--- config.mk ---
export PLATFORM = asap7
export DESIGN_NAME = axrm_err_sweep
export DESIGN_NICKNAME = d
export VERILOG_FILES = /design/src/rtl/axrm_pkg.sv /design/src/rtl/axrm_err_acc.sv /design/src/rtl/axrm_err_sweep.sv
export SDC_FILE = /design/constraint.sdc
export NUM_CORES = 1
export LEC_CHECK = 0
export BUFFER_PORTS_ARGS = -buffer_cell BUFx4_ASAP7_75t_R
export CORE_MARGIN = 1.5
export CORE_UTILIZATION = 45
export CORNER = BC
export CTS_CLUSTER_SIZE = 14
export DETAILED_ROUTE_END_ITERATION = 6
export PLACE_DENSITY_LB_ADDON = 0.12
export SLEW_MARGIN = 20
export SYNTH_ARGS = -nofsm -noshare
export SYNTH_HDL_FRONTEND = slang
export SYNTH_SLANG_ARGS = --single-unit
--- constraint.sdc ---
# times in ps, capacitances in fF
create_clock -name clk -period 1253 [get_ports clk]
set_input_delay 250.6 -clock clk [delete_from_list [all_inputs] [get_ports clk]]
set_output_delay 250.6 -clock clk [all_outputs]
set_load 2 [all_outputs]
--- src/rtl/axrm_pkg.sv ---
// Shared definitions for the approximate-multiplier error sweep: default width,
// sweep state encoding and the pair-count helper.
package axrm_pkg;

    localparam int AXRM_W = 4;

    typedef enum logic [1:0] {
        IDLE  = 2'd0,
        RUN   = 2'd1,
        DRAIN = 2'd2,
        DONE  = 2'd3
    } state_t;

    // Number of operand pairs in an exhaustive W x W sweep.
    function automatic int unsigned pair_count(input int unsigned w);
        return 32'd1 << (2 * w);
    endfunction

endpackage

--- src/rtl/axrm_err_acc.sv ---
// Error accumulator: absolute error distance, saturating distance sum, worst case
// and exact-match count. Optional worst-case operand trace under AXRM_WCE_TRACE_EN.
module axrm_err_acc #(
    parameter int W     = 4,
    parameter int CNT_W = 2 * W + 1,
    parameter int SUM_W = 4 * W
) (
    input  logic             clk,
    input  logic             rst,
    input  logic             clr,
    input  logic             in_vld,
    input  logic [2*W-1:0]   exact,
    input  logic [2*W-1:0]   approx,
`ifdef AXRM_WCE_TRACE_EN
    input  logic [W-1:0]     in_a,
    input  logic [W-1:0]     in_b,
    output logic [W-1:0]     wce_a,
    output logic [W-1:0]     wce_b,
`endif
    output logic [CNT_W-1:0] correct_cnt,
    output logic [SUM_W-1:0] ed_sum,
    output logic [2*W-1:0]   ed_max
);

    logic [2*W:0]   diff;
    logic [2*W-1:0] ed;
    logic [SUM_W:0] sum_ext;

    // The extra sign bit of the widened subtract selects which direction to take.
    assign diff    = {1'b0, exact} - {1'b0, approx};
    assign ed      = diff[2*W] ? (approx - exact) : diff[2*W-1:0];
    assign sum_ext = {1'b0, ed_sum} + (SUM_W + 1)'(ed);

    always_ff @(posedge clk or posedge rst) begin
        if (rst) begin
            correct_cnt <= '0;
            ed_sum      <= '0;
            ed_max      <= '0;
`ifdef AXRM_WCE_TRACE_EN
            wce_a       <= '0;
            wce_b       <= '0;
`endif
        end else if (clr) begin
            correct_cnt <= '0;
            ed_sum      <= '0;
            ed_max      <= '0;
`ifdef AXRM_WCE_TRACE_EN
            wce_a       <= '0;
            wce_b       <= '0;
`endif
        end else if (in_vld) begin
            correct_cnt <= correct_cnt + {{(CNT_W-1){1'b0}}, (ed == '0)};
            // Clamp at all-ones when a narrow sum width is chosen.
            ed_sum      <= sum_ext[SUM_W] ? {SUM_W{1'b1}} : sum_ext[SUM_W-1:0];
            if (ed > ed_max) begin
                ed_max <= ed;
`ifdef AXRM_WCE_TRACE_EN
                wce_a  <= in_a;
                wce_b  <= in_b;
`endif
            end
        end
    end

endmodule

--- src/rtl/axrm_err_sweep.sv ---
// Exhaustive error sweep around an external combinational multiplier: pair
// counter, FSM and capture stage; AXRM_WCE_TRACE_EN adds worst-case operand outputs.
module axrm_err_sweep
    import axrm_pkg::*;
#(
    parameter int W     = AXRM_W,
    parameter int CNT_W = 2 * W + 1,
    parameter int SUM_W = 4 * W
) (
    input  logic             clk,
    input  logic             rst,
    input  logic             start,
    output logic [W-1:0]     op_a,
    output logic [W-1:0]     op_b,
    output logic             op_vld,
    input  logic [2*W-1:0]   approx_y,
    output logic             busy,
    output logic             done,
`ifdef AXRM_WCE_TRACE_EN
    output logic [W-1:0]     wce_a,
    output logic [W-1:0]     wce_b,
`endif
    output logic [CNT_W-1:0] correct_cnt,
    output logic [SUM_W-1:0] ed_sum,
    output logic [2*W-1:0]   ed_max
);

    localparam logic [2*W-1:0] IDX_LAST = (2 * W)'(pair_count(W) - 1);

    state_t         state;
    logic [2*W-1:0] idx;
    logic           start_accept;

    logic           s1_vld;
    logic [2*W-1:0] s1_exact;
    logic [2*W-1:0] s1_approx;
`ifdef AXRM_WCE_TRACE_EN
    logic [W-1:0]   s1_a;
    logic [W-1:0]   s1_b;
`endif

    assign start_accept = start && ((state == IDLE) || (state == DONE));

    // The pair index is the operand register: A is the outer loop, B the inner.
    assign op_a = idx[2*W-1:W];
    assign op_b = idx[W-1:0];

    always_ff @(posedge clk or posedge rst) begin
        if (rst) begin
            state  <= IDLE;
            idx    <= '0;
            op_vld <= 1'b0;
            busy   <= 1'b0;
            done   <= 1'b0;
        end else begin
            case (state)
                IDLE, DONE: begin
                    if (start) begin
                        state  <= RUN;
                        idx    <= '0;
                        op_vld <= 1'b1;
                        busy   <= 1'b1;
                        done   <= 1'b0;
                    end
                end
                RUN: begin
                    if (idx == IDX_LAST) begin
                        state  <= DRAIN;
                        op_vld <= 1'b0;
                    end else begin
                        idx <= idx + 1'b1;
                    end
                end
                DRAIN: begin
                    state <= DONE;
                    busy  <= 1'b0;
                    done  <= 1'b1;
                end
                default: state <= IDLE;
            endcase
        end
    end

    // Capture stage: exact reference and returned approximation for the same pair.
    always_ff @(posedge clk or posedge rst) begin
        if (rst) begin
            s1_vld    <= 1'b0;
            s1_exact  <= '0;
            s1_approx <= '0;
`ifdef AXRM_WCE_TRACE_EN
            s1_a      <= '0;
            s1_b      <= '0;
`endif
        end else if (start_accept) begin
            s1_vld <= 1'b0;
        end else begin
            s1_vld <= op_vld;
            if (op_vld) begin
                s1_exact  <= {{W{1'b0}}, op_a} * {{W{1'b0}}, op_b};
                s1_approx <= approx_y;
`ifdef AXRM_WCE_TRACE_EN
                s1_a      <= op_a;
                s1_b      <= op_b;
`endif
            end
        end
    end

    axrm_err_acc #(
        .W     (W),
        .CNT_W (CNT_W),
        .SUM_W (SUM_W)
    ) u_acc (
        .clk         (clk),
        .rst         (rst),
        .clr         (start_accept),
        .in_vld      (s1_vld),
        .exact       (s1_exact),
        .approx      (s1_approx),
`ifdef AXRM_WCE_TRACE_EN
        .in_a        (s1_a),
        .in_b        (s1_b),
        .wce_a       (wce_a),
        .wce_b       (wce_b),
`endif
        .correct_cnt (correct_cnt),
        .ed_sum      (ed_sum),
        .ed_max      (ed_max)
    );

endmodule

==> impl_metrics.yaml, run 1 <==
cts:
  clk_latency_ps: 48
  cts.repair.resized: 0
  cts_tree: "built"
  cts-root-buf: "BUFx4"
  clock-sinks: 63
  cts_buffers: 9
  clockBufferDepth: 2
  htreeDepth: 3
  ctsHoldBuffers: 0
  clkTransAtPathRegs_ps: 19
  postCtsSetupBuffers: 0
finish:
  num-fill-cells: 901
  multi_input_area_um2: 46.3
  syn2layout_area_growth_pct: 12.7
  drive_above_1_share: 0.323
  nNetsFinal: 701
  seq_area_um2: 23.9
  n_antenna_cell: 0
floorplanning:
  core_um2: 165
  design.die.area_um2: 258
  die_x_um: 16.0
  core.rowCount: 47
  initial_core_util: 0.464
  io_pins: 55
  die_h_um: 16.0
synthesis:
  synth-simple-area-share: 0.250
  synth_compound_area_frac: 0.234
  synth_top_area_frac: 0.312
  synth_area_leader_cell: "DFFASRHQNx1"
  synth_comb_area_leader: "simple AND/OR/NAND/NOR gates"
  synthTopCellsByArea: "DFFASRHQNx1, XNOR2x2, OR3x1, INVx1, AO21x1"
  yosysWarnings: 1
  ys_ff_latch: 63
  syn_inst: 591
  async_flop_share: 1.00
  synth-adder-area-share: 0.0436
  yosys.area_share.xor_xnor: 0.0761
  synth_seq_area_share: 0.312
  ys_types: 45
  synthFlopType: "DFFASRHQNx1"
  post_synth.cell_area_avg_um2: 0.130
  synth_area_um2: 76.6
timing:
  fin_setup_tns_ps: 0
  fin_crit_sh: 0.385
  finalHoldViolCount: 0
  min_period_ps: 482
  tightest_slew_ps: 204
  relSlewSlack: 0.362
  setup_viol: 0
  rsz0062_at_grt: "no"
  skew_ps: 2.99
  fmax_ghz: 2.07
  drv_slew: 0
  hold_slack_ps: 41.6
min_path:
  hp-start: "u_acc.ed_max[3]"
  hp-class: "reg -> reg"
global_route:
  globalRouteOverflowTotal: 0
  grt_pass1_vias: 5171
  grt_max_degree: 64
  track_usage: 0.0727
  grt_pass1_wl_um: 2510
worst_setup_path:
  r2r-start: "s1_approx[1]"
  critPathLaunch: "s1_approx[1]"
  cp-end-kind: "flop"
  critical_path.max_fanout: 14
  arrival_ps: 517
  critical_path_class: "reg -> reg"
  cp-start-kind: "flop"
  worst_ep_required_time_ps: 1288
flow_run:
  cap_violations: 0
status:
  outcome: "finished clean"
route:
  postRouteAntennaNets: 0
  vias: 5480
  vias_per_cell: 7.02
  drtIter0Drc: 194
  drc: 0
  routed_wl_um: 1530
  wl_per_cell_um: 1.96
  drt-pass1-iter-count: 5
placement:
  portBuffers: 54
  hpwl_um: 1190
  gp_congestion: 0.555
area by class of cell:
class | instances | area share
multi-input cells | 414 | 0.536
flip-flops and latches | 63 | 0.277
repair buffers | 55 | 0.0648
inverters | 76 | 0.0387
tie cells | 63 | 0.0319
well taps | 94 | 0.0317
clock buffers | 9 | 0.0106
clock inverters | 7 | 0.0101
registers in the layout (all words and copies together), names as in the netlist:
register,cells
s1_approx,8
busy,1
u_acc.ed_sum,16
op_vld,1
u_acc.ed_max,8
s1_exact,8
state,2
u_acc.correct_cnt,9
idx,8
done,1
s1_vld,1
per-layer routing:
layer  global-route usage  wire length [um]  share of wire
M2                  0.162               608           0.40
M4                 0.0209                96          0.063
M3                  0.153               794           0.52
M7                      0                 0              0
M6                      0                 0              0
M5                 0.0150                30          0.020
layout by cell type (no fill, tap or decap), types with 2 or more instances in the layout:
cell type    count
AOI22x1          6
AOI21x1          5
XNOR2x1          3
OR5x1            4
NOR3x1           5
INVx4            2
OR4x1            7
OAI21x1         24
NAND2x1         33
OR3x1           41
FAx1             8
AND2x2          30
DFFASRHQNx1     63
AOI211x1         5
MAJx2           13
TIEHIx1         63
OA21x2          28
AND3x1          25
BUFx4           63
NAND3x1          7
AO32x1           5
NOR2x1          23
AO221x1          7
OA211x2         18
XOR2x2           8
OR2x2           17
AO21x2           3
AO22x1           3
OAI22x1          8
AO21x1          35
INVx1           75
XNOR2x2         24
INVx5            3
OA22x2           3
AND4x1           7
cells by family after synthesis:
family                   Yosys count
AO/OA/AOI/OAI                    154
XOR/XNOR                          36
adder cells (fa/ha/maj)           21
buffers and inverters            113
flip-flops                        63
other                              1
AND/OR/NAND/NOR                  203
synthesized netlist by cell type, types with 2 or more instances:
cell type and count:
AND2x2 30, XOR2x2 8, MAJx2 13, NAND2x1 33, XNOR2x2 24, OA22x2 3, AO22x1 3, OAI22x1 8
AO21x2 3, AOI211x1 5, OR2x2 17, NOR3x1 5, OR5x1 4, OR4x1 7, NOR2x1 23, XNOR2x1 3
DFFASRHQNx1 63, AO32x1 5, BUFx4f 2, NAND3x1 7, FAx1 8, AOI22x1 6, AOI21x1 5, AO21x1 35
AO221x1 7, OAI21x1 24, OR3x1 41, BUFx6f 3, BUFx2 25, AND4x1 7, OA21x2 28, AND3x1 25
OA211x2 18, INVx1 76, BUFx3 7
metrics by stage:
step / setup WS, ps / cell area [um2] / utilization / cells
floorplan: 834 / 79.3 / - / 653
global placement: 758 / 84.6 / 0.512 / 765
detailed placement: 755 / 84.6 / 0.512 / 765
CTS: 773 / 86.4 / 0.523 / 781
global route: 758 / 86.4 / 0.523 / 781
finish: 771 / 86.4 / 0.523 / 781
worst max-delay path, stage by stage, from the launching register on:
cell and delay, ps:
DFFASRHQNx1 53, INVx1 28, FAx1 39, MAJx2 29, OA211x2 42, NOR2x1 29, AO21x1 33, FAx1 29
MAJx2 29, MAJx2 25, MAJx2 24, AOI22x1 15, OR2x6 22, AND3x1 40, AO31x2 28
path summary, 6_finish.rpt:
check                      slack, ps                    to  cells after the start
max                              771      u_acc.ed_sum[11]                     14
max in group asynchronous        961       u_acc.ed_sum[3]                      2
min reg2reg                       42       u_acc.ed_max[3]                      1
min                               42       u_acc.ed_max[3]                      1
max reg2reg                      771      u_acc.ed_sum[11]                     14
min in group asynchronous        255  u_acc.correct_cnt[5]                      2
Power of run 1 is not shown: default switching activity piles up to over one toggle a cycle in this logic, so the estimate is an artifact.
==> run 2: changes to the inputs <==
Settings changed: ABC_AREA set to 1.
Clock period 1253 ps to 496 ps, I/O delays scaled along.
==> impl_metrics.yaml, run 2 <==
status:
  outcome: "finished clean"
floorplanning:
  die_x_um: 16.9
  initial_core_util: 0.464
  design.die.area_um2: 284
  core_um2: 187
  io_pins: 55
  core.rowCount: 50
  die_h_um: 16.9
worst_setup_path:
  arrival_ps: 472
  worst_path_max_delay_cell: "DFFASRHQNx1"
  path_cells: "INVx1, FAx1, INVx1, OAI21x1, AOI21x1, NOR2x2, NOR2x2, FAx1, INVx1, NAND2x1, AOI21x1, NAND3x1, AO21x2, INVx2, OAI21x1, OAI21x1"
  critical_path_class: "reg -> reg"
  critical_path.max_fanout: 12
  path_delay_family: "compound AO/OA/AOI/OAI gates"
  cp-end-kind: "flop"
  ff2ff_path_depth: 16
  cp-start-kind: "flop"
  max_stage_delay_ps: 62
  worst_ep_required_time_ps: 537
  path_depth: 16
  critPathBufInv: 4
timing:
  skew_ps: 2.85
  min_period_ps: 431
  tightest_slew_ps: 223
  finalHoldViolCount: 0
  finalWorstSetupSlack_ps: 65.0
  fmax_ghz: 2.32
  fin_crit_sh: 0.869
  drv_slew: 0
  fin_setup_tns_ps: 0
  setup_viol: 0
  rsz0062_at_grt: "no"
  relSlewSlack: 0.304
cts:
  clockBufferDepth: 2
  cts-root-buf: "BUFx4"
  clkTransAtPathRegs_ps: 18
  clock-sinks: 63
  postCtsSetupBuffers: 0
  clk_latency_ps: 47
  ctsHoldBuffers: 0
  cts_tree: "built"
  htreeDepth: 3
  cts.repair.resized: 0
  cts_buffers: 9
min_path:
  holdPathStages: 1
  hp-class: "reg -> reg"
synthesis:
  synth_seq_area_share: 0.276
  async_flop_share: 1.00
  synth_most_common_cell: "NOR2x1"
  synth_top_cells_by_count: "NOR2x1, INVx1, NAND2x1"
  syn_inst: 694
  yosysWarnings: 1
  post_synth.cell_area_avg_um2: 0.125
  ys_types: 37
  synthFlopType: "DFFASRHQNx1"
  synth_area_leader_cell: "DFFASRHQNx1"
  synth_area_um2: 86.5
  synthTopCellsByArea: "DFFASRHQNx1, NOR2x1, NAND2x1, OAI21x1, XOR2x2"
  synth_top_area_frac: 0.276
  ys_ff_latch: 63
route:
  drtIter0Drc: 95
  vias: 5924
  postRouteAntennaNets: 0
  vias_per_cell: 6.54
  drt-pass1-iter-count: 2
  drc: 0
  routed_wl_um: 1690
  wl_per_cell_um: 1.86
finish:
  layout_common_cells: "NOR2x1, INVx1, NAND2x1"
  top_regs: "u_acc.ed_sum: 16 flops, u_acc.correct_cnt: 9 flops"
  syn2layout_area_growth_pct: 12.9
  num-fill-cells: 1037
  seq_area_um2: 23.9
  largest_reg_flops: 16
  drive_above_1_share: 0.213
  multi_input_area_um2: 55.9
  final_common_cell: "NOR2x1"
  n_antenna_cell: 0
  largest-register: "u_acc.ed_sum"
  nNetsFinal: 821
placement:
  dp_slack_ps: 67.8
  gp_congestion: 0.577
  portBuffers: 54
  hpwl_um: 1390
global_route:
  globalRouteOverflowTotal: 0
  grt_pass1_wl_um: 2760
  grt_pass1_vias: 5511
  track_usage: 0.0745
  grt_max_degree: 64
flow_run:
  cap_violations: 0
run 2: cell types whose count changed in the layout (fill, tap and decap cells not counted), sizes merged, moves of 12 or more:
cell,before,now
OR3,41,1
XNOR2,27,7
OAI21,24,69
INV,82,107
OR2,18,0
AOI21,5,42
NOR2,23,114
OA21,28,11
XOR2,9,36
OA211,18,1
NAND2,33,98
NAND3,7,19
AND2,31,16
run 2: worst paths after layout:
| kind | from | to | slack, ps |
|---|---|---|---|
| min reg2reg | busy | busy | 39 |
| min in group asynchronous | rst | done | 93 |
| max reg2reg | s1_approx[1] | u_acc.ed_sum[10] | 65 |
| max | s1_approx[1] | u_acc.ed_sum[10] | 65 |
| min | busy | busy | 39 |
| max in group asynchronous | rst | u_acc.ed_max[7] | 349 |
run 2: per-layer routing:
layer	up-vias	track usage	routed length [um]
M1	2337	-	-
M2	3321	0.173	691
M3	229	0.150	836
M4	37	0.0247	129
M5	0	0.0143	30
M6	0	0	0
M7	-	0	0
run 2: cells by family (layout without fill, tap and decap cells):
group                    after synthesis  after routing  synth area share
adder cells (fa/ha/maj)               11             11            0.0234
other                                  1             63          0.000506
AND/OR/NAND/NOR                      277            277             0.319
buffers and inverters                126            176            0.0777
AO/OA/AOI/OAI                        173            173             0.224
XOR/XNOR                              43             43            0.0797
flip-flops                            63             63             0.276
run 2: area by class of cell:
type / count / share of cell area
Inverter: 104 / 0.0472
Clock inverter: 3 / 0.00284
Tie cell: 63 / 0.0282
Sequential cell: 63 / 0.245
Multi-Input combinational cell: 504 / 0.572
Timing Repair Buffer: 57 / 0.0591
Clock buffer: 12 / 0.0160
Tap cell: 100 / 0.0299
run 2: stage by stage:
stage,hold slack [ps],instances,util,area (um2)
after floorplan,37.1,756,-,89.2
after CTS,38.9,906,0.523,97.6
final,38.9,906,0.523,97.6
after detailed placement,38.7,891,0.513,95.8
after global routing,40.2,906,0.523,97.6
after global placement,38.1,891,0.513,95.8
Power of run 2 is left out for the same reason.
